This run uses the IHP SG13G2 PDK with a modified .lib file. The gates' delay, capacitance and power values were changed, so the results differ from those of the original IHP SG13G2. The other PDK files (.lef, .gds, wire RC) are unchanged.

--- src/rtl/multicycle_ctrl.sv ---
// Multi-cycle sequencing FSM: FETCH/DECODE/EXEC/MEM/WB over a shared
// req/ready memory port, with retire counting and trap on illegal flags/timeout.
module multicycle_ctrl #(
    parameter int CNT_W     = 32,
    parameter int TIMEOUT_W = 8,
    parameter int TIMEOUT   = 200
) (
    input  logic             clk,
    input  logic             rst,
    input  logic             run,
    input  logic             MemRead,
    input  logic             MemWrite,
    input  logic             RegWrite,
    input  logic             mem_ready,
    output logic             mem_req,
    output logic             mem_we,
    output logic             addr_sel,
    output logic             ir_en,
    output logic             pc_en,
    output logic             reg_we,
    output logic             busy,
    output logic             fault,
    output logic [CNT_W-1:0] instret,
    output logic [2:0]       state
);

    typedef enum logic [2:0] {
        S_IDLE   = 3'd0,
        S_FETCH  = 3'd1,
        S_DECODE = 3'd2,
        S_EXEC   = 3'd3,
        S_MEM    = 3'd4,
        S_WB     = 3'd5,
        S_FAULT  = 3'd7
    } state_t;

    localparam logic [TIMEOUT_W-1:0] WAIT_LAST = TIMEOUT_W'(TIMEOUT - 1);

    state_t               state_q, state_d;
    logic                 lat_read, lat_write, lat_regw;
    logic [TIMEOUT_W-1:0] wait_cnt;
    logic                 wait_inc;

    // NOTE: state registers use non-blocking assignments so every flop samples
    // pre-edge values regardless of block ordering.
    always_ff @(posedge clk or posedge rst) begin
        if (rst) begin
            state_q   <= S_IDLE;
            lat_read  <= 1'b0;
            lat_write <= 1'b0;
            lat_regw  <= 1'b0;
            wait_cnt  <= '0;
            instret   <= '0;
        end else begin
            state_q <= state_d;
            if (state_q == S_DECODE) begin
                lat_read  <= MemRead;
                lat_write <= MemWrite;
                lat_regw  <= RegWrite;
            end
            // Counter only survives consecutive unanswered request cycles.
            wait_cnt <= wait_inc ? wait_cnt + 1'b1 : '0;
            if (pc_en)
                instret <= instret + 1'b1;
        end
    end

    // NOTE: every output of this block gets a default first, so no path can
    // leave a signal unassigned and infer a latch.
    always_comb begin
        state_d  = state_q;
        mem_req  = 1'b0;
        mem_we   = 1'b0;
        addr_sel = 1'b0;
        ir_en    = 1'b0;
        pc_en    = 1'b0;
        reg_we   = 1'b0;
        wait_inc = 1'b0;

        unique case (state_q)
            S_IDLE: begin
                if (run)
                    state_d = S_FETCH;
            end
            S_FETCH: begin
                mem_req = 1'b1;
                ir_en   = mem_ready;
                if (mem_ready)
                    state_d = S_DECODE;
                else if (wait_cnt == WAIT_LAST)
                    state_d = S_FAULT;
                else
                    wait_inc = 1'b1;
            end
            S_DECODE: begin
                state_d = (MemRead && MemWrite) ? S_FAULT : S_EXEC;
            end
            S_EXEC: begin
                if (lat_read || lat_write)
                    state_d = S_MEM;
                else if (lat_regw)
                    state_d = S_WB;
                else begin
                    pc_en   = 1'b1;
                    state_d = run ? S_FETCH : S_IDLE;
                end
            end
            S_MEM: begin
                mem_req  = 1'b1;
                addr_sel = 1'b1;
                mem_we   = lat_write;
                if (mem_ready) begin
                    if (lat_write) begin
                        pc_en   = 1'b1;
                        state_d = run ? S_FETCH : S_IDLE;
                    end else
                        state_d = S_WB;
                end else if (wait_cnt == WAIT_LAST)
                    state_d = S_FAULT;
                else
                    wait_inc = 1'b1;
            end
            S_WB: begin
                reg_we  = 1'b1;
                pc_en   = 1'b1;
                state_d = run ? S_FETCH : S_IDLE;
            end
            S_FAULT: begin
                state_d = S_FAULT;
            end
            default: begin
                state_d = S_FAULT;
            end
        endcase
    end

    assign busy  = (state_q != S_IDLE) && (state_q != S_FAULT);
    assign fault = (state_q == S_FAULT);
    assign state = state_q;

endmodule
--- config.mk ---
export PLATFORM = ihp-sg13g2
export DESIGN_NAME = multicycle_ctrl
export DESIGN_NICKNAME = d
export VERILOG_FILES = /design/src/rtl/multicycle_ctrl.sv
export SDC_FILE = /design/constraint.sdc
export NUM_CORES = 1
export LEC_CHECK = 0
export BUFFER_PORTS_ARGS = -buffer_cell sg13g2_buf_2
export CORE_AREA = 22 22 159 148
export DETAILED_ROUTE_END_ITERATION = 8
export DIE_AREA = 0 0 181 170
export HOLD_SLACK_MARGIN = 0.03
export LIB_FILES = /design/modified/sg13g2_stdcell_typ_1p20V_25C.lib
export PLACE_DENSITY = 0.41
export SYNTH_ARGS = -nofsm -noshare
export SYNTH_HDL_FRONTEND = slang
export SYNTH_SLANG_ARGS = --single-unit
--- constraint.sdc ---
create_clock -name clk -period 3.7 [get_ports clk]
set_clock_uncertainty 0.05 [all_clocks]
set_input_delay 0.555 -clock clk [delete_from_list [all_inputs] [get_ports clk]]
set_output_delay 0.555 -clock clk [all_outputs]
set_load 0.005 [all_outputs]
--- ihp-sg13g2_excerpts/config.mk ---
# Excerpt of ihp-sg13g2/config.mk
# The design's config.mk overrides what is set with ?=.
export DONT_USE_CELLS += \
sg13g2_lgcp_1 \
sg13g2_sighold \
sg13g2_slgcp_1 \
sg13g2_dfrbp_2
export MIN_ROUTING_LAYER    ?= Metal2
export MAX_ROUTING_LAYER    ?= Metal5
--- ihp-sg13g2_excerpts/tech.lef ---
# Excerpt of ihp-sg13g2/lef/sg13g2_tech.lef
LAYER Metal1
  TYPE ROUTING ;
  DIRECTION HORIZONTAL ;
  PITCH 0.42 ;
  WIDTH 0.16 ;
END Metal1
LAYER Metal2
  TYPE ROUTING ;
  DIRECTION VERTICAL ;
  PITCH 0.48 ;
  WIDTH 0.20 ;
END Metal2
LAYER Metal3
  TYPE ROUTING ;
  DIRECTION HORIZONTAL ;
  PITCH 0.42 ;
  WIDTH 0.20 ;
END Metal3
LAYER Metal4
  TYPE ROUTING ;
  DIRECTION VERTICAL ;
  PITCH 0.48 ;
  WIDTH 0.20 ;
END Metal4
LAYER Metal5
  TYPE ROUTING ;
  DIRECTION HORIZONTAL ;
  PITCH 0.42 ;
  WIDTH 0.20 ;
END Metal5
# Excerpt of ihp-sg13g2/lef/sg13g2_stdcell.lef
SITE CoreSite
  CLASS CORE ;
  SIZE 0.48 BY 3.78 ;
END CoreSite
--- ihp-sg13g2_excerpts/setRC.tcl ---
# Excerpt of ihp-sg13g2/setRC.tcl
# kohm/um and pF/um, for estimates until the routed wires are extracted.
set_layer_rc -layer Metal2 -resistance 2.53519E-03 -capacitance 1.69121E-04
set_layer_rc -layer Metal3 -resistance 1.54329E-03 -capacitance 1.82832E-04
set_layer_rc -layer Metal4 -resistance 6.31424E-04 -capacitance 1.66454E-04
set_layer_rc -layer Metal5 -resistance 6.84051E-04 -capacitance 8.57431E-05
set_wire_rc -signal -resistance 2.07259E-03 -capacitance 1.73072E-04
set_wire_rc -clock -resistance 2.48603E-03 -capacitance 1.44812E-04
--- ihp-sg13g2_excerpts/modified/cells.lib ---
/* modified .lib: these are not the original PDK's values */
/* An excerpt, not the whole library; the values are the modified ones that the flow read. It holds,
   for a selection of cell families, the type with the most total area after synthesis of run 1.
   Some cells of the worst setup path after layout of run 1 are included. Some of that path's arcs
   have their delay table, with only the index points near the path's slews and loads. Further
   tables are examples, with their first few index points only. Other cells, attributes and tables
   are omitted. */
/* /design/modified/sg13g2_stdcell_typ_1p20V_25C.lib (modified) */
library (sg13g2_stdcell_typ_1p20V_25C) {
  delay_model : table_lookup;
  capacitive_load_unit (1,pf);
  leakage_power_unit : "1pW";
  time_unit : "1ns";
  voltage_unit : "1V";
  input_threshold_pct_fall : 50;
  input_threshold_pct_rise : 50;
  nom_voltage : 1.2;
  output_threshold_pct_fall : 50;
  output_threshold_pct_rise : 50;
  slew_lower_threshold_pct_fall : 20;
  slew_lower_threshold_pct_rise : 20;
  slew_upper_threshold_pct_fall : 80;
  slew_upper_threshold_pct_rise : 80;
  power_lut_template (POWER_7x7ds1) {
    variable_1 : input_transition_time;
    variable_2 : total_output_net_capacitance;
  }
  lu_table_template (TIMING_DELAY_7x7ds1) {
    variable_1 : input_net_transition;
    variable_2 : total_output_net_capacitance;
  }
  power_lut_template (passive_POWER_7x1ds1) {
    variable_1 : input_transition_time;
  }
  cell (sg13g2_a21oi_1) {
    area : 9.072;
    cell_leakage_power : 90.4368;
    pin (Y) {
      direction : "output";
      function : "!((A1*A2)+B1)";
      timing () {
        related_pin : "A1";
        timing_sense : negative_unate;
        timing_type : combinational;
        cell_rise (TIMING_DELAY_7x7ds1) {
          index_1 ("0.0186, 0.0966, 0.174");
          index_2 ("0.001, 0.0234, 0.039");
          values ( \
            "0.050663, 0.192999, 0.290235", \
            "0.0784596, 0.228055, 0.325749", \
            "0.0936755, 0.257528, 0.356465" \
          );
        }
      }
    }
    pin (A1) {
      direction : "input";
      capacitance : 0.00286322;
    }
    pin (A2) {
      direction : "input";
      capacitance : 0.00289702;
    }
    pin (B1) {
      direction : "input";
      capacitance : 0.00273438;
    }
  }
  cell (sg13g2_and2_1) {
    area : 9.072;
    cell_leakage_power : 221.552;
    pin (X) {
      direction : "output";
      function : "(A*B)";
      timing () {
        related_pin : "A";
        timing_sense : positive_unate;
        timing_type : combinational;
        cell_rise (TIMING_DELAY_7x7ds1) {
          index_1 ("0.0186, 0.0966");
          index_2 ("0.001, 0.0234");
          values ( \
            "0.0848608, 0.172905", \
            "0.126064, 0.215354" \
          );
        }
      }
    }
    pin (A) {
      direction : "input";
      capacitance : 0.00233916;
    }
    pin (B) {
      direction : "input";
      capacitance : 0.00233323;
    }
  }
  cell (sg13g2_buf_2) {
    area : 9.072;
    cell_leakage_power : 192.438;
    pin (X) {
      direction : "output";
      function : "A";
      timing () {
        related_pin : "A";
        timing_sense : positive_unate;
        timing_type : combinational;
        cell_rise (TIMING_DELAY_7x7ds1) {
          index_1 ("0.174, 0.3294, 0.6408");
          index_2 ("0.001, 0.0468");
          values ( \
            "0.124797, 0.201855", \
            "0.16196, 0.2435", \
            "0.212993, 0.305014" \
          );
        }
      }
    }
    pin (A) {
      direction : "input";
      capacitance : 0.00251449;
    }
  }
  cell (sg13g2_dfrbpq_1) {
    area : 48.9888;
    cell_leakage_power : 775.984;
    pin (Q) {
      direction : "output";
      function : "IQ";
      timing () {
        related_pin : "CLK";
        timing_sense : non_unate;
        timing_type : rising_edge;
        cell_rise (TIMING_DELAY_7x7ds1) {
          index_1 ("0.0186, 0.0966");
          index_2 ("0.0234, 0.039");
          values ( \
            "0.201616, 0.241034", \
            "0.236329, 0.275852" \
          );
        }
      }
    }
    pin (CLK) {
      direction : "input";
      capacitance : 0.00229883;
      internal_power () {
        rise_power (passive_POWER_7x1ds1) {
          index_1 ("0.0186, 0.0966");
          values ( \
            "0.013919, 0.0134322" \
          );
        }
      }
    }
    pin (D) {
      direction : "input";
      capacitance : 0.00117828;
    }
    pin (RESET_B) {
      direction : "input";
      capacitance : 0.00422193;
    }
    ff (IQ,IQN) {
      clear : "RESET_B'";
      clocked_on : "CLK";
      next_state : "D";
    }
  }
  cell (sg13g2_inv_1) {
    area : 5.4432;
    cell_leakage_power : 68.6735;
    pin (Y) {
      direction : "output";
      function : "!(A)";
      timing () {
        related_pin : "A";
        timing_sense : negative_unate;
        timing_type : combinational;
        cell_rise (TIMING_DELAY_7x7ds1) {
          index_1 ("0.0186, 0.0966");
          index_2 ("0.001, 0.0234, 0.039");
          values ( \
            "0.0331092, 0.136684, 0.206301", \
            "0.0641318, 0.20508, 0.277471" \
          );
        }
      }
    }
    pin (A) {
      direction : "input";
      capacitance : 0.00252336;
    }
  }
  cell (sg13g2_mux2_1) {
    area : 18.144;
    cell_leakage_power : 192.144;
    pin (X) {
      direction : "output";
      function : "(!S*A0)+(S*A1)";
      timing () {
        related_pin : "A0";
        timing_sense : positive_unate;
        timing_type : combinational;
        cell_rise (TIMING_DELAY_7x7ds1) {
          index_1 ("0.0186, 0.0966, 0.174");
          index_2 ("0.001, 0.0234, 0.039");
          values ( \
            "0.113533, 0.215019, 0.278809", \
            "0.164568, 0.266532, 0.330461", \
            "0.199297, 0.302544, 0.366679" \
          );
        }
      }
    }
    pin (A0) {
      direction : "input";
      capacitance : 0.00291958;
    }
    pin (A1) {
      direction : "input";
      capacitance : 0.00302884;
    }
    pin (S) {
      direction : "input";
      capacitance : 0.00530283;
    }
  }
  cell (sg13g2_nand2_1) {
    area : 7.2576;
    pin (Y) {
      direction : "output";
      function : "!(A*B)";
      timing () {
        related_pin : "B";
        timing_sense : negative_unate;
        timing_type : combinational;
        cell_rise (TIMING_DELAY_7x7ds1) {
          index_1 ("0.0966, 0.174, 0.3294, 0.6408");
          index_2 ("0.0234, 0.039");
          values ( \
            "0.193536, 0.258119", \
            "0.243745, 0.315307", \
            "0.322409, 0.411804", \
            "0.437094, 0.557232" \
          );
        }
      }
    }
    pin (A) {
      direction : "input";
      capacitance : 0.00331882;
    }
    pin (B) {
      direction : "input";
      capacitance : 0.00342484;
    }
  }
  cell (sg13g2_nand3_1) {
    area : 9.072;
    pin (Y) {
      direction : "output";
      function : "!(A*B*C)";
      timing () {
        related_pin : "C";
        timing_sense : negative_unate;
        timing_type : combinational;
        cell_fall (TIMING_DELAY_7x7ds1) {
          index_1 ("0.0966, 0.174");
          index_2 ("0.001, 0.0234, 0.039");
          values ( \
            "0.120195, 0.324456, 0.459927", \
            "0.144839, 0.362765, 0.500021" \
          );
        }
      }
    }
    pin (A) {
      direction : "input";
      capacitance : 0.00331174;
    }
    pin (B) {
      direction : "input";
      capacitance : 0.00346091;
    }
    pin (C) {
      direction : "input";
      capacitance : 0.00342605;
    }
  }
  cell (sg13g2_nand4_1) {
    area : 10.8864;
    cell_leakage_power : 110.802;
    pin (Y) {
      direction : "output";
      function : "!(A*B*C*D)";
      internal_power () {
        related_pin : "D";
        rise_power (POWER_7x7ds1) {
          index_1 ("0.0186, 0.0966");
          index_2 ("0.001, 0.0234, 0.039");
          values ( \
            "0.00258439, 0.00254287, 0.00253991", \
            "0.0023605, 0.00245075, 0.00239429" \
          );
        }
      }
    }
    pin (A) {
      direction : "input";
      capacitance : 0.00330168;
    }
    pin (B) {
      direction : "input";
      capacitance : 0.00346189;
    }
    pin (C) {
      direction : "input";
      capacitance : 0.00348343;
    }
    pin (D) {
      direction : "input";
      capacitance : 0.00344924;
    }
  }
  cell (sg13g2_nor2_1) {
    area : 7.2576;
    cell_leakage_power : 132.678;
    pin (Y) {
      direction : "output";
      function : "!(A+B)";
    }
    pin (A) {
      direction : "input";
      capacitance : 0.003588;
    }
    pin (B) {
      direction : "input";
      capacitance : 0.00344449;
    }
  }
  cell (sg13g2_nor2b_1) {
    area : 9.072;
    pin (Y) {
      direction : "output";
      function : "!(A+!B_N)";
      timing () {
        related_pin : "B_N";
        timing_sense : positive_unate;
        timing_type : combinational;
        cell_rise (TIMING_DELAY_7x7ds1) {
          index_1 ("0.0966, 0.174, 0.3294");
          index_2 ("0.001, 0.0234");
          values ( \
            "0.154981, 0.348368", \
            "0.186674, 0.380327", \
            "0.23176, 0.426584" \
          );
        }
      }
    }
    pin (A) {
      direction : "input";
      capacitance : 0.00344971;
    }
    pin (B_N) {
      direction : "input";
      capacitance : 0.0026738;
    }
  }
  cell (sg13g2_o21ai_1) {
    area : 9.072;
    cell_leakage_power : 159.566;
    pin (Y) {
      direction : "output";
      function : "!((A1+A2)*B1)";
      timing () {
        related_pin : "A1";
        timing_sense : negative_unate;
        timing_type : combinational;
        cell_rise (TIMING_DELAY_7x7ds1) {
          index_1 ("0.0186, 0.0966");
          index_2 ("0.001, 0.0234");
          values ( \
            "0.090236, 0.301896", \
            "0.12872, 0.345643" \
          );
        }
      }
    }
    pin (A1) {
      direction : "input";
      capacitance : 0.00360756;
    }
    pin (A2) {
      direction : "input";
      capacitance : 0.00357444;
    }
    pin (B1) {
      direction : "input";
      capacitance : 0.0034343;
    }
  }
  cell (sg13g2_or2_1) {
    area : 9.072;
    cell_leakage_power : 110.299;
    pin (X) {
      direction : "output";
      function : "(A+B)";
      timing () {
        related_pin : "A";
        timing_sense : positive_unate;
        timing_type : combinational;
        cell_rise (TIMING_DELAY_7x7ds1) {
          index_1 ("0.0186, 0.0966");
          index_2 ("0.001, 0.0234");
          values ( \
            "0.0569304, 0.123564", \
            "0.0944657, 0.161628" \
          );
        }
      }
    }
    pin (A) {
      direction : "input";
      capacitance : 0.00214781;
    }
    pin (B) {
      direction : "input";
      capacitance : 0.00199849;
    }
  }
  cell (sg13g2_xnor2_1) {
    area : 14.5152;
    cell_leakage_power : 210.348;
    pin (Y) {
      direction : "output";
      function : "!(A^B)";
      timing () {
        related_pin : "A";
        timing_sense : non_unate;
        timing_type : combinational;
        cell_rise (TIMING_DELAY_7x7ds1) {
          index_1 ("0.0186, 0.0966, 0.174");
          index_2 ("0.001, 0.0234");
          values ( \
            "0.0592917, 0.203192", \
            "0.0893122, 0.238255", \
            "0.107961, 0.26854" \
          );
        }
      }
      internal_power () {
        related_pin : "B";
        rise_power (POWER_7x7ds1) {
          index_1 ("0.0186, 0.0966, 0.174");
          index_2 ("0.001, 0.0234");
          values ( \
            "0.0100229, 0.00998122", \
            "0.00959801, 0.00979665", \
            "0.00960504, 0.00981422" \
          );
        }
      }
    }
    pin (A) {
      direction : "input";
      capacitance : 0.00618397;
    }
    pin (B) {
      direction : "input";
      capacitance : 0.00559714;
    }
  }
}
# results with the modified .lib
Word level (Yosys, flattened, before mapping)
Index checks and enable logic that the tools add are counted. W data, S select, Z words.

Add/sub/neg operators: 2. Equality and inequality tests: 9. Muxes and demuxes: 24. Reduce and logical (&&, ||, !) cells: 6.

Operators with widths (count): $add A32 B1 Y32 const B (1); $mux W3 (8); $pmux W3 S6 (1); $mux W1 (13); $eq A3 B3 Y1 const B (3); $add A8 B1 Y8 const B (1); $eq A8 B8 Y1 const B (1); $mux W8 (1); $eq A3 B2 Y1 const B (2); $eq A3 B1 Y1 const B (1); $logic_not A3 Y1 (1); $ne A3 B3 Y1 const B (1); $pmux W1 S3 (1); $reduce_bool A3 Y1 (1); $logic_and A1 B1 Y1 (2); $ne A2 B2 Y1 const B (1); $reduce_or A2 Y1 (1); $logic_or A1 B1 Y1 (1).

Register bits: 46. Output and inout bits: 43.

Logic depth before layout (Yosys ltp)
Gate-level depths: netlist of run 1.

Depth in word-level cells: 5. Depth in mapped cells: 8. Mapped depth without buffers: 5.

Worst setup path before layout of run 1
Ideal clock, no wire load.

Path type: in2reg. From: input mem_ready. To: register instret[31]. Library setup time: 0.115 ns. Arrival time: 1.446 ns. Required time: 3.535 ns. Path slack: 2.089 ns. Stages on the path: 6. Cell sequence: a21oi_1 -> nand2b_1 -> a21o_1 -> buf_1 -> nor4_2 -> xor2_1.

Word-level cells in the longest chain between the ends: 2.

RTL lines: from (decl) (line 14) `input logic mem_ready,`; $mux W1 (line 112) `if (mem_ready) begin`; $pmux W1 S3 (line 80) `unique case (state_q)`; to (signal assigned) (line 64) `instret <= instret + 1'b1;`; to (decl) (line 23) `output logic [CNT_W-1:0] instret,`.

No other way between the ends. A chain may end at the register's enable or synchronous reset.

Worst setup path after layout of run 1
From: register state_q[0] (netlist: state[0]). To: output pc_en.

Word-level cells in the longest chain between the ends: 2.

RTL lines: from (decl) (line 39) `state_t state_q, state_d;`; from (signal assigned) (line 55) `state_q <= state_d;`; $eq A3 B3 Y1 / $eq A3 B2 Y1 (equally long branches) (line 80); $pmux W1 S3 (*) (line 80); to (decl) (line 19) `output logic pc_en,`.

Mark *: on every way between the ends. The rest lies on a longest branch, timed or not.

The excerpt's cells in the synthesized netlist of run 1
Cells by type: dfrbpq_1 (count 46, area 2253.5 µm²); xnor2_1 (count 30, area 435.5 µm²); nand4_1 (count 16, area 174.2 µm²); nor2_1 (count 18, area 130.6 µm²); nand3_1 (count 14, area 127.0 µm²); nand2_1 (count 10, area 72.6 µm²); and2_1 (count 7, area 63.5 µm²); a21oi_1 (count 6, area 54.4 µm²); mux2_1 (count 3, area 54.4 µm²); o21ai_1 (count 6, area 54.4 µm²); buf_2 (count 5, area 45.4 µm²); nor2b_1 (count 4, area 36.3 µm²); inv_1 (count 5, area 27.2 µm²); or2_1 (count 3, area 27.2 µm²); other types (14) (count 44, area 569.6 µm²); total (count 217, area 4125.9 µm²).

Worst setup path after layout of run 1, arc by arc
Loads are pin plus wire capacitance. Wire resistance can move a delay away from a plain table lookup.

Path type: reg2out. Clock arrival at the launching flip-flop: 0.2417 ns.

Arcs: dfrbpq_1 (timing arc CLK->Q, edge in and out rise->rise, input wire delay 0.0000 ns, input transition 0.0449 ns, fanout 7, load capacitance 0.0314 pF, arc delay 0.2331 ns); nor2b_1 (timing arc B_N->Y, edge in and out rise->rise, input wire delay 0.0008 ns, input transition 0.1209 ns, fanout 2, load capacitance 0.0092 pF, arc delay 0.2356 ns); nand3_1 (timing arc C->Y, edge in and out rise->fall, input wire delay 0.0001 ns, input transition 0.1528 ns, fanout 3, load capacitance 0.0135 pF, arc delay 0.2577 ns); nand2_1 (timing arc B->Y, edge in and out fall->rise, input wire delay 0.0001 ns, input transition 0.2116 ns, fanout 6, load capacitance 0.0296 pF, arc delay 0.2929 ns); buf_2 (timing arc A->X, edge in and out rise->rise, input wire delay 0.0005 ns, input transition 0.2323 ns, fanout 1, load capacitance 0.0085 pF, arc delay 0.1516 ns).

Arrival time: 1.4141 ns. Required time: 3.0950 ns. Path slack: 1.6809 ns.

# results with the modified .lib
==> summary.txt, run 1 <==
Die
  – Total core area: ~17000 sq um
  – Die outline height: 170 um
  – Tapcell count: 0
  – Row cnt: 33
  – Die X: ~180 um
  – I/O pins: 50
  – Die Footprint: 30800 sq um
  – Starting Density: 24.2%

GRT
  – Largest net degree at the start of global routing: 9
  – GRT overflow: 0
  – Initial antenna violation count: 0
  – GRT Overall Usage: 3.57%
  – Vias in the first global route: 1815
  – First-pass GRT wire length: 12.2 mm

CTS
  – # resized after CTS: 0
  – H-tree depth: 3
  – Clk root buf: buf_4
  – Cts hold-fix bufs: 0
  – Clock Latency Late Sink: around 0.25 ns
  – Cts bufs inserted: 9
  – Sinks on the clock net: 46
  – Longest Clk Path Bufs: 2
  – CTS tree: built
  – Clk pin slew, worst setup/hold paths: ~0.05 ns
  – Post-CTS setup buffers: 0

Synth
  – Share of the synthesized area in the top cell type: between 50% and 60%
  – Seq cells post-synth: 46
  – Syn Nets: about 220
  – Synth top area cells: dfrbpq_1 55%, xnor2_1 11%, nand4_1 4.2%, nor2_1 3.2%, xor2_1 3.2%
  – Proportion of synthesized area in mux cells: ~1.3%
  – Post-synthesis instance area: 4130 sq um
  – Sequential cell area fraction in the yosys report: 54.6%
  – Simple-gate area share of the yosys netlist: 23.5%
  – Post-synthesis xor/xnor area fraction: between 10% and 20%
  – Synth cell count leaders: 46 x dfrbpq_1, 30 x xnor2_1, 18 x nor2_1
  – Post-synth top area cell: dfrbpq_1
  – Syn Inst Count: 217
  – Syn Area/Cell: roughly 19 sq um
  – Compound-Gate Fraction of Synth Area: about 3.5%
  – Synth Warn #: 1
  – Post-synth top flop: dfrbpq_1
  – Largest family of logic cells by synthesized area: simple AND/OR/NAND/NOR gates
  – Synth cell types: 28
  – Most numerous cell in the Yosys netlist: dfrbpq_1

Detailed routing
  – Initial detailed-routing violation count: just under 80
  – Via/cell ratio: between 6 and 7
  – Post-DRT Antenna Nets: 0
  – Drt wl/cell: 27.6 um
  – First-pass iteration count of the detailed router: 4
  – WL final: a little under 8 mm
  – Via count: roughly 1.7k
  – DRC violations left: 0

Placement
  – DP Wirelength: roughly 5.9 mm
  – Area after DPL: between 4000 and 5000 sq um
  – GPL Wtd Cong: approximately 0.49
  – Port bufs: just under 50
  – Placed cell count: between 200 and 300

Timing
  – Finish-stage setup viols: 0
  – RSZ-0062 raised after global routing: no
  – Max-fanout violation count: 0
  – Minimum clock period: between 2 and 2.5 ns
  – Final Hold Viols: 0
  – Tcrit/Tclk final: between 50 and 60%
  – Setup TNS: 0 ns
  – Rel. slew slack: about 90%
  – Least-Margin Pin Slew: between 0.3 and 0.4 ns
  – Fmax: between 400 and 500 MHz
  – Slew Limit Fails: 0

Final layout
  – Layout Cells excl Fill: roughly 280
  – Register area: about 2300 sq um
  – Fin area: 4700 sq um
  – Diode count: 0
  – Fraction of layout cells with a size suffix above 1: a little under a quarter
  – Multi-input gate area: 1730 sq um
  – Fillers: 1183
  – P&R area growth vs syn: 13.9%
  – Nets: 286

Power
  – Total power: roughly 1.6 mW
  – Leak pwr: about 950 nW
  – Power density over cell area: around 340 nW/um^2
  – VDD IR max: about 0.0019 V

Flow run
  – # Max-Cap Violations: 0

Setup path
  – Startpoint Class: flop
  – WP data required: a little over 3 ns
  – RR Startpoint: instret[5]$_DFFE_PP0P_
  – Slowest cell on crit path: nand2_1
  – Critical path type: reg2out
  – Worst setup path startpoint: state[0]$_DFFE_PP0P_
  – Crit-path max cell delay: between 0.2 and 0.3 ns
  – Critical Path AT: between 1 and 1.5 ns
  – R2R depth: 5
  – CP endpoint kind: output pin
  – Worst Path Max Fanout: 7
  – CP cell instances: nor2b_1, nand3_1, nand2_1, buf_2
  – Worst R2R Setup Slack: approximately 1.8 ns
  – Reg2reg end: instret[30]$_DFFE_PP0P_
  – Worst Setup EP: pc_en

Min path
  – Hold path start: instret[31]$_DFFE_PP0P_
  – Hold WC Path Type: reg2reg

Run status
  – Status: complete, no violations
## report_power, final
| group | switching [mW] | internal, mW | total, mW |
|---|---|---|---|
| Clock | 0.102 | 0.169 | 0.272 |
| Sequential | 0.0573 | 0.960 | 1.02 |
| Combinational | 0.135 | 0.175 | 0.310 |
| Total | 0.294 | 1.30 | 1.60 |
## cells by family (layout without fill, tap and decap cells)
logic type / after synthesis / count (layout)
XOR/XNOR: 39 / 39
AO/OA/AOI/OAI: 15 / 15
buffers and inverters: 16 / 78
AND/OR/NAND/NOR: 98 / 98
flip-flops: 46 / 46
multiplexers: 3 / 3
## metal layers
layer	up-vias	global-route usage [%]	wire [um]	share of wire [%]
Metal5	-	0	0	0
Metal4	0	0	12	0.16
Metal3	4	5.62	3450	45
Metal2	770	9.11	4250	55
Metal1	902	-	-	-
## state kept, by name, summed over array words and instances, names as in the netlist
signal / count
wait_cnt: 8
lat_write: 1
lat_read: 1
state: 3
instret: 32
lat_regw: 1
## worst min-delay path by stage
stage / end / slack [ns] / depth (start not counted)
finish: instret[31]$_DFFE_PP0P_ / 0.22 / 1
global route: instret[31]$_DFFE_PP0P_ / 0.23 / 1
detailed placement: instret[31]$_DFFE_PP0P_ / 0.20 / 1
CTS: instret[31]$_DFFE_PP0P_ / 0.22 / 1
floorplan: instret[31]$_DFFE_PP0P_ / 0.20 / 1
global placement: instret[31]$_DFFE_PP0P_ / 0.20 / 1
## cell type report
type,count,share of cell area (%)
Sequential cell,46,47.9
Multi-Input combinational cell,155,36.9
Timing Repair Buffer,62,11.5
Clock buffer,11,3.16
Inverter,5,0.579
## worst max-delay path: cells and delay by family (launching register included)
kind	cells	cell delay (ns)
AND/OR/NAND/NOR	3	0.79
flip-flops	1	0.23
buffers and inverters	1	0.15
## metrics by stage
stage	hold slack, ns	util (%)	setup WS, ns
after floorplan	0.199	-	1.84
after global placement	0.203	26.7	1.67
after detailed placement	0.203	26.7	1.63
after CTS	0.216	27.5	1.64
after global routing	0.228	27.5	1.46
final	0.217	27.5	1.68
## cells in the final DEF, fill, tap and decap left out, types with 4 or more instances in the layout
cell | Yosys | layout
nor2_1 | 18 | 18
nand4_1 | 16 | 16
nor2b_1 | 4 | 4
buf_4 | 1 | 9
nor3_1 | 4 | 4
o21ai_1 | 6 | 6
and2_1 | 7 | 7
nand2b_1 | 6 | 6
nand3_1 | 14 | 14
buf_2 | 5 | 51
nand2_1 | 10 | 10
dfrbpq_1 | 46 | 46
buf_1 | 4 | 13
xor2_1 | 9 | 9
nor4_2 | 4 | 4
inv_1 | 5 | 5
xnor2_1 | 30 | 30
and3_1 | 5 | 5
and4_1 | 4 | 4
a21oi_1 | 6 | 6
No activity file was read; power rests on OpenSTA's default activity.
==> inputs of run 2 (changes only) <==
clock period = 1.89 ns   (was 3.7 ns; I/O delays follow)
# results with the modified .lib
==> run 2 against run 1 <==
Compared with the run above: utilization rose by 0.51 points; global-route usage did not move; critical endpoint is now instret[21]$_DFFE_PP0P_; register-to-register slack got worse by 1.6 ns; highest routed layer unchanged; largest cell class unchanged; critical path depth rose by 2; total power rose by 97%; hold slack got worse by 0.0076 ns.
==> summary.txt, run 2 (synthesized netlist as in run 1, its figures left out) <==
Run status
  – Status: complete, no violations (unchanged)

Detailed routing
  – First-pass iteration count of the detailed router: 4 (unchanged)
  – Routed wl Metal3: 3.42 mm (was 3.45 mm)
  – Initial detailed-routing violation count: 32 (was 77)
  – Post-DRT Antenna Nets: 0 (unchanged)
  – Via count: 1687 (was 1676)
  – WL final: 7.69 mm (was 7.71 mm)
  – DRC violations left: 0 (unchanged)
  – Drt wl/cell: 26.5 um (was 27.6 um)
  – Via/cell ratio: 5.82 (was 6.01)
  – Metal4 WL post-DR: 21 um (was 12 um)
  – Metal2 wire length: 4.25 mm (about the same)

Die
  – Die Footprint: 30800 sq um (unchanged)
  – Die X: 181 um (unchanged)
  – Total core area: 17100 sq um (unchanged)
  – Row cnt: 33 (unchanged)
  – Tapcell count: 0 (unchanged)
  – Die outline height: 170 um (unchanged)
  – I/O pins: 50 (unchanged)
  – Starting Density: 24.2% (unchanged)

Setup path
  – Startpoint Class: flop (unchanged)
  – Critical Path AT: 1.76 ns (was 1.41 ns)
  – Critical path type: reg2reg (was reg2out)
  – WP data required: 1.97 ns (was 3.09 ns)
  – CP endpoint kind: flop (was output pin)
  – Worst Path Max Fanout: 8 (was 7)
  – R2R depth: 6 (was 5)

Placement
  – GPL Wtd Cong: 0.498 (was 0.495)
  – Area after DPL: 4640 sq um (was 4550 sq um)
  – DP Wirelength: 5.97 mm (was 5.91 mm)
  – Setup WS pre-CTS: 0.196 ns (was 1.63 ns)
  – Port bufs: 49 (unchanged)
  – Placed cell count: 279 (was 268)

GRT
  – First-pass GRT wire length: 12.3 mm (was 12.2 mm)
  – Vias in the first global route: 1845 (was 1815)
  – GRT overflow: 0 (unchanged)
  – GRT Overall Usage: 3.57% (unchanged)
  – Initial antenna violation count: 0 (unchanged)
  – Largest net degree at the start of global routing: 9 (unchanged)

Timing
  – Minimum clock period: about 1.7 ns
  – Setup TNS: 0 ns (unchanged)
  – Fmax: between 500 and 600 MHz
  – Slew Limit Fails: 0 (unchanged)
  – Worst Slack Setup Final: 0.209 ns (was 1.68 ns)
  – Least-Margin Pin Slew: 0.312 ns (was 0.315 ns)
  – RSZ-0062 raised after global routing: no (unchanged)
  – WHS: 0.209 ns (was 0.217 ns)
  – Max-fanout violation count: 0 (unchanged)
  – Rel. slew slack: 87.5% (about the same)
  – Tcrit/Tclk final: between 80% and 90%
  – Final Hold Viols: 0 (unchanged)
  – Finish-stage setup viols: 0 (unchanged)

CTS
  – Sinks on the clock net: 46 (unchanged)
  – H-tree depth: 3 (unchanged)
  – CTS tree: built (unchanged)
  – Clk pin slew, worst setup/hold paths: 0.05 ns (about the same)
  – Clk root buf: buf_4 (unchanged)
  – Clock Latency Late Sink: 0.24 ns (was 0.25 ns)
  – Cts hold-fix bufs: 0 (unchanged)
  – Longest Clk Path Bufs: 2 (unchanged)
  – # resized after CTS: 0 (unchanged)
  – Post-CTS setup buffers: 0 (unchanged)
  – Cts bufs inserted: 9 (unchanged)

Final layout
  – Max reg flops: 32 (unchanged)
  – Diode count: 0 (unchanged)
  – Final core utilization: 28.1% (was 27.5%)
  – Biggest register: instret (unchanged)
  – Commonest non-fill, non-tap cells in the layout: 55 x buf_2, 46 x dfrbpq_1, 30 x xnor2_1 (was 51 x buf_2, 46 x dfrbpq_1, 30 x xnor2_1)
  – Nets: 297 (was 286)
  – Register area: 2250 sq um (unchanged)
  – Layout Cells excl Fill: 290 (was 279)
  – Fraction of layout cells with a size suffix above 1: 24.1% (was 23.7%)
  – Most common cell after layout, fill and taps aside: buf_2 (unchanged)
  – Multi-input gate area: 1730 sq um (unchanged)
  – Fillers: 1168 (was 1183)
  – Fin area: 4790 sq um (was 4700 sq um)
  – P&R area growth vs syn: 16.1% (was 13.9%)

Power
  – Power density over cell area: 657 nW/um^2 (was 340 nW/um^2)
  – VDD IR max: 0.00608 V (was 0.00192 V)
  – Leak pwr: 952 nW (was 954 nW)
  – Total power: 3.14 mW (was 1.60 mW)

Min path
  – Hold WC Path Type: in2reg (was reg2reg)
  – Hold path cells: 2 (was 1)

Flow run
  – # Max-Cap Violations: 0 (unchanged)
run 2: path summary, 6_finish.rpt:
kind	start	to	slack [ns]
worst max register to register	state[0]$_DFFE_PP0P_	instret[21]$_DFFE_PP0P_	0.21
worst min-delay path	mem_ready	state[2]$_DFFE_PP0P_	0.21
max in group asynchronous	rst	instret[26]$_DFFE_PP0P_	0.98
worst min register to register	instret[31]$_DFFE_PP0P_	instret[31]$_DFFE_PP0P_	0.21
worst max-delay path	state[0]$_DFFE_PP0P_	instret[21]$_DFFE_PP0P_	0.21
min in group asynchronous	rst	state[2]$_DFFE_PP0P_	0.40
run 2: critical path, stage by stage, from the launching register on:
cell,delay [ns]
dfrbpq_1,0.23
nor2b_1,0.22
nand3_1,0.19
a21oi_1,0.31
buf_2,0.23
nand4_1,0.22
xnor2_1,0.14
run 2: layer usage:
layer	GRT usage (%)	part of all wire, %	up-vias
Metal5	0	0	-
Metal4	0	0.27	0
Metal3	5.83	44	6
Metal2	8.83	55	754
Metal1	-	-	927
run 2: power by group:
| group | switching (mW) | internal (mW) | total, mW |
|---|---|---|---|
| clock | 0.192 | 0.331 | 0.524 |
| combinational | 0.271 | 0.360 | 0.631 |
| sequential | 0.109 | 1.88 | 1.99 |
| total | 0.573 | 2.57 | 3.14 |
run 2: cell type report:
| class | count | share of cell area [%] |
|---|---|---|
| clock buffers | 11 | 3.11 |
| inverters | 5 | 0.568 |
| multi-input cells | 155 | 36.2 |
| repair buffers | 73 | 13.1 |
| flip-flops and latches | 46 | 47.1 |
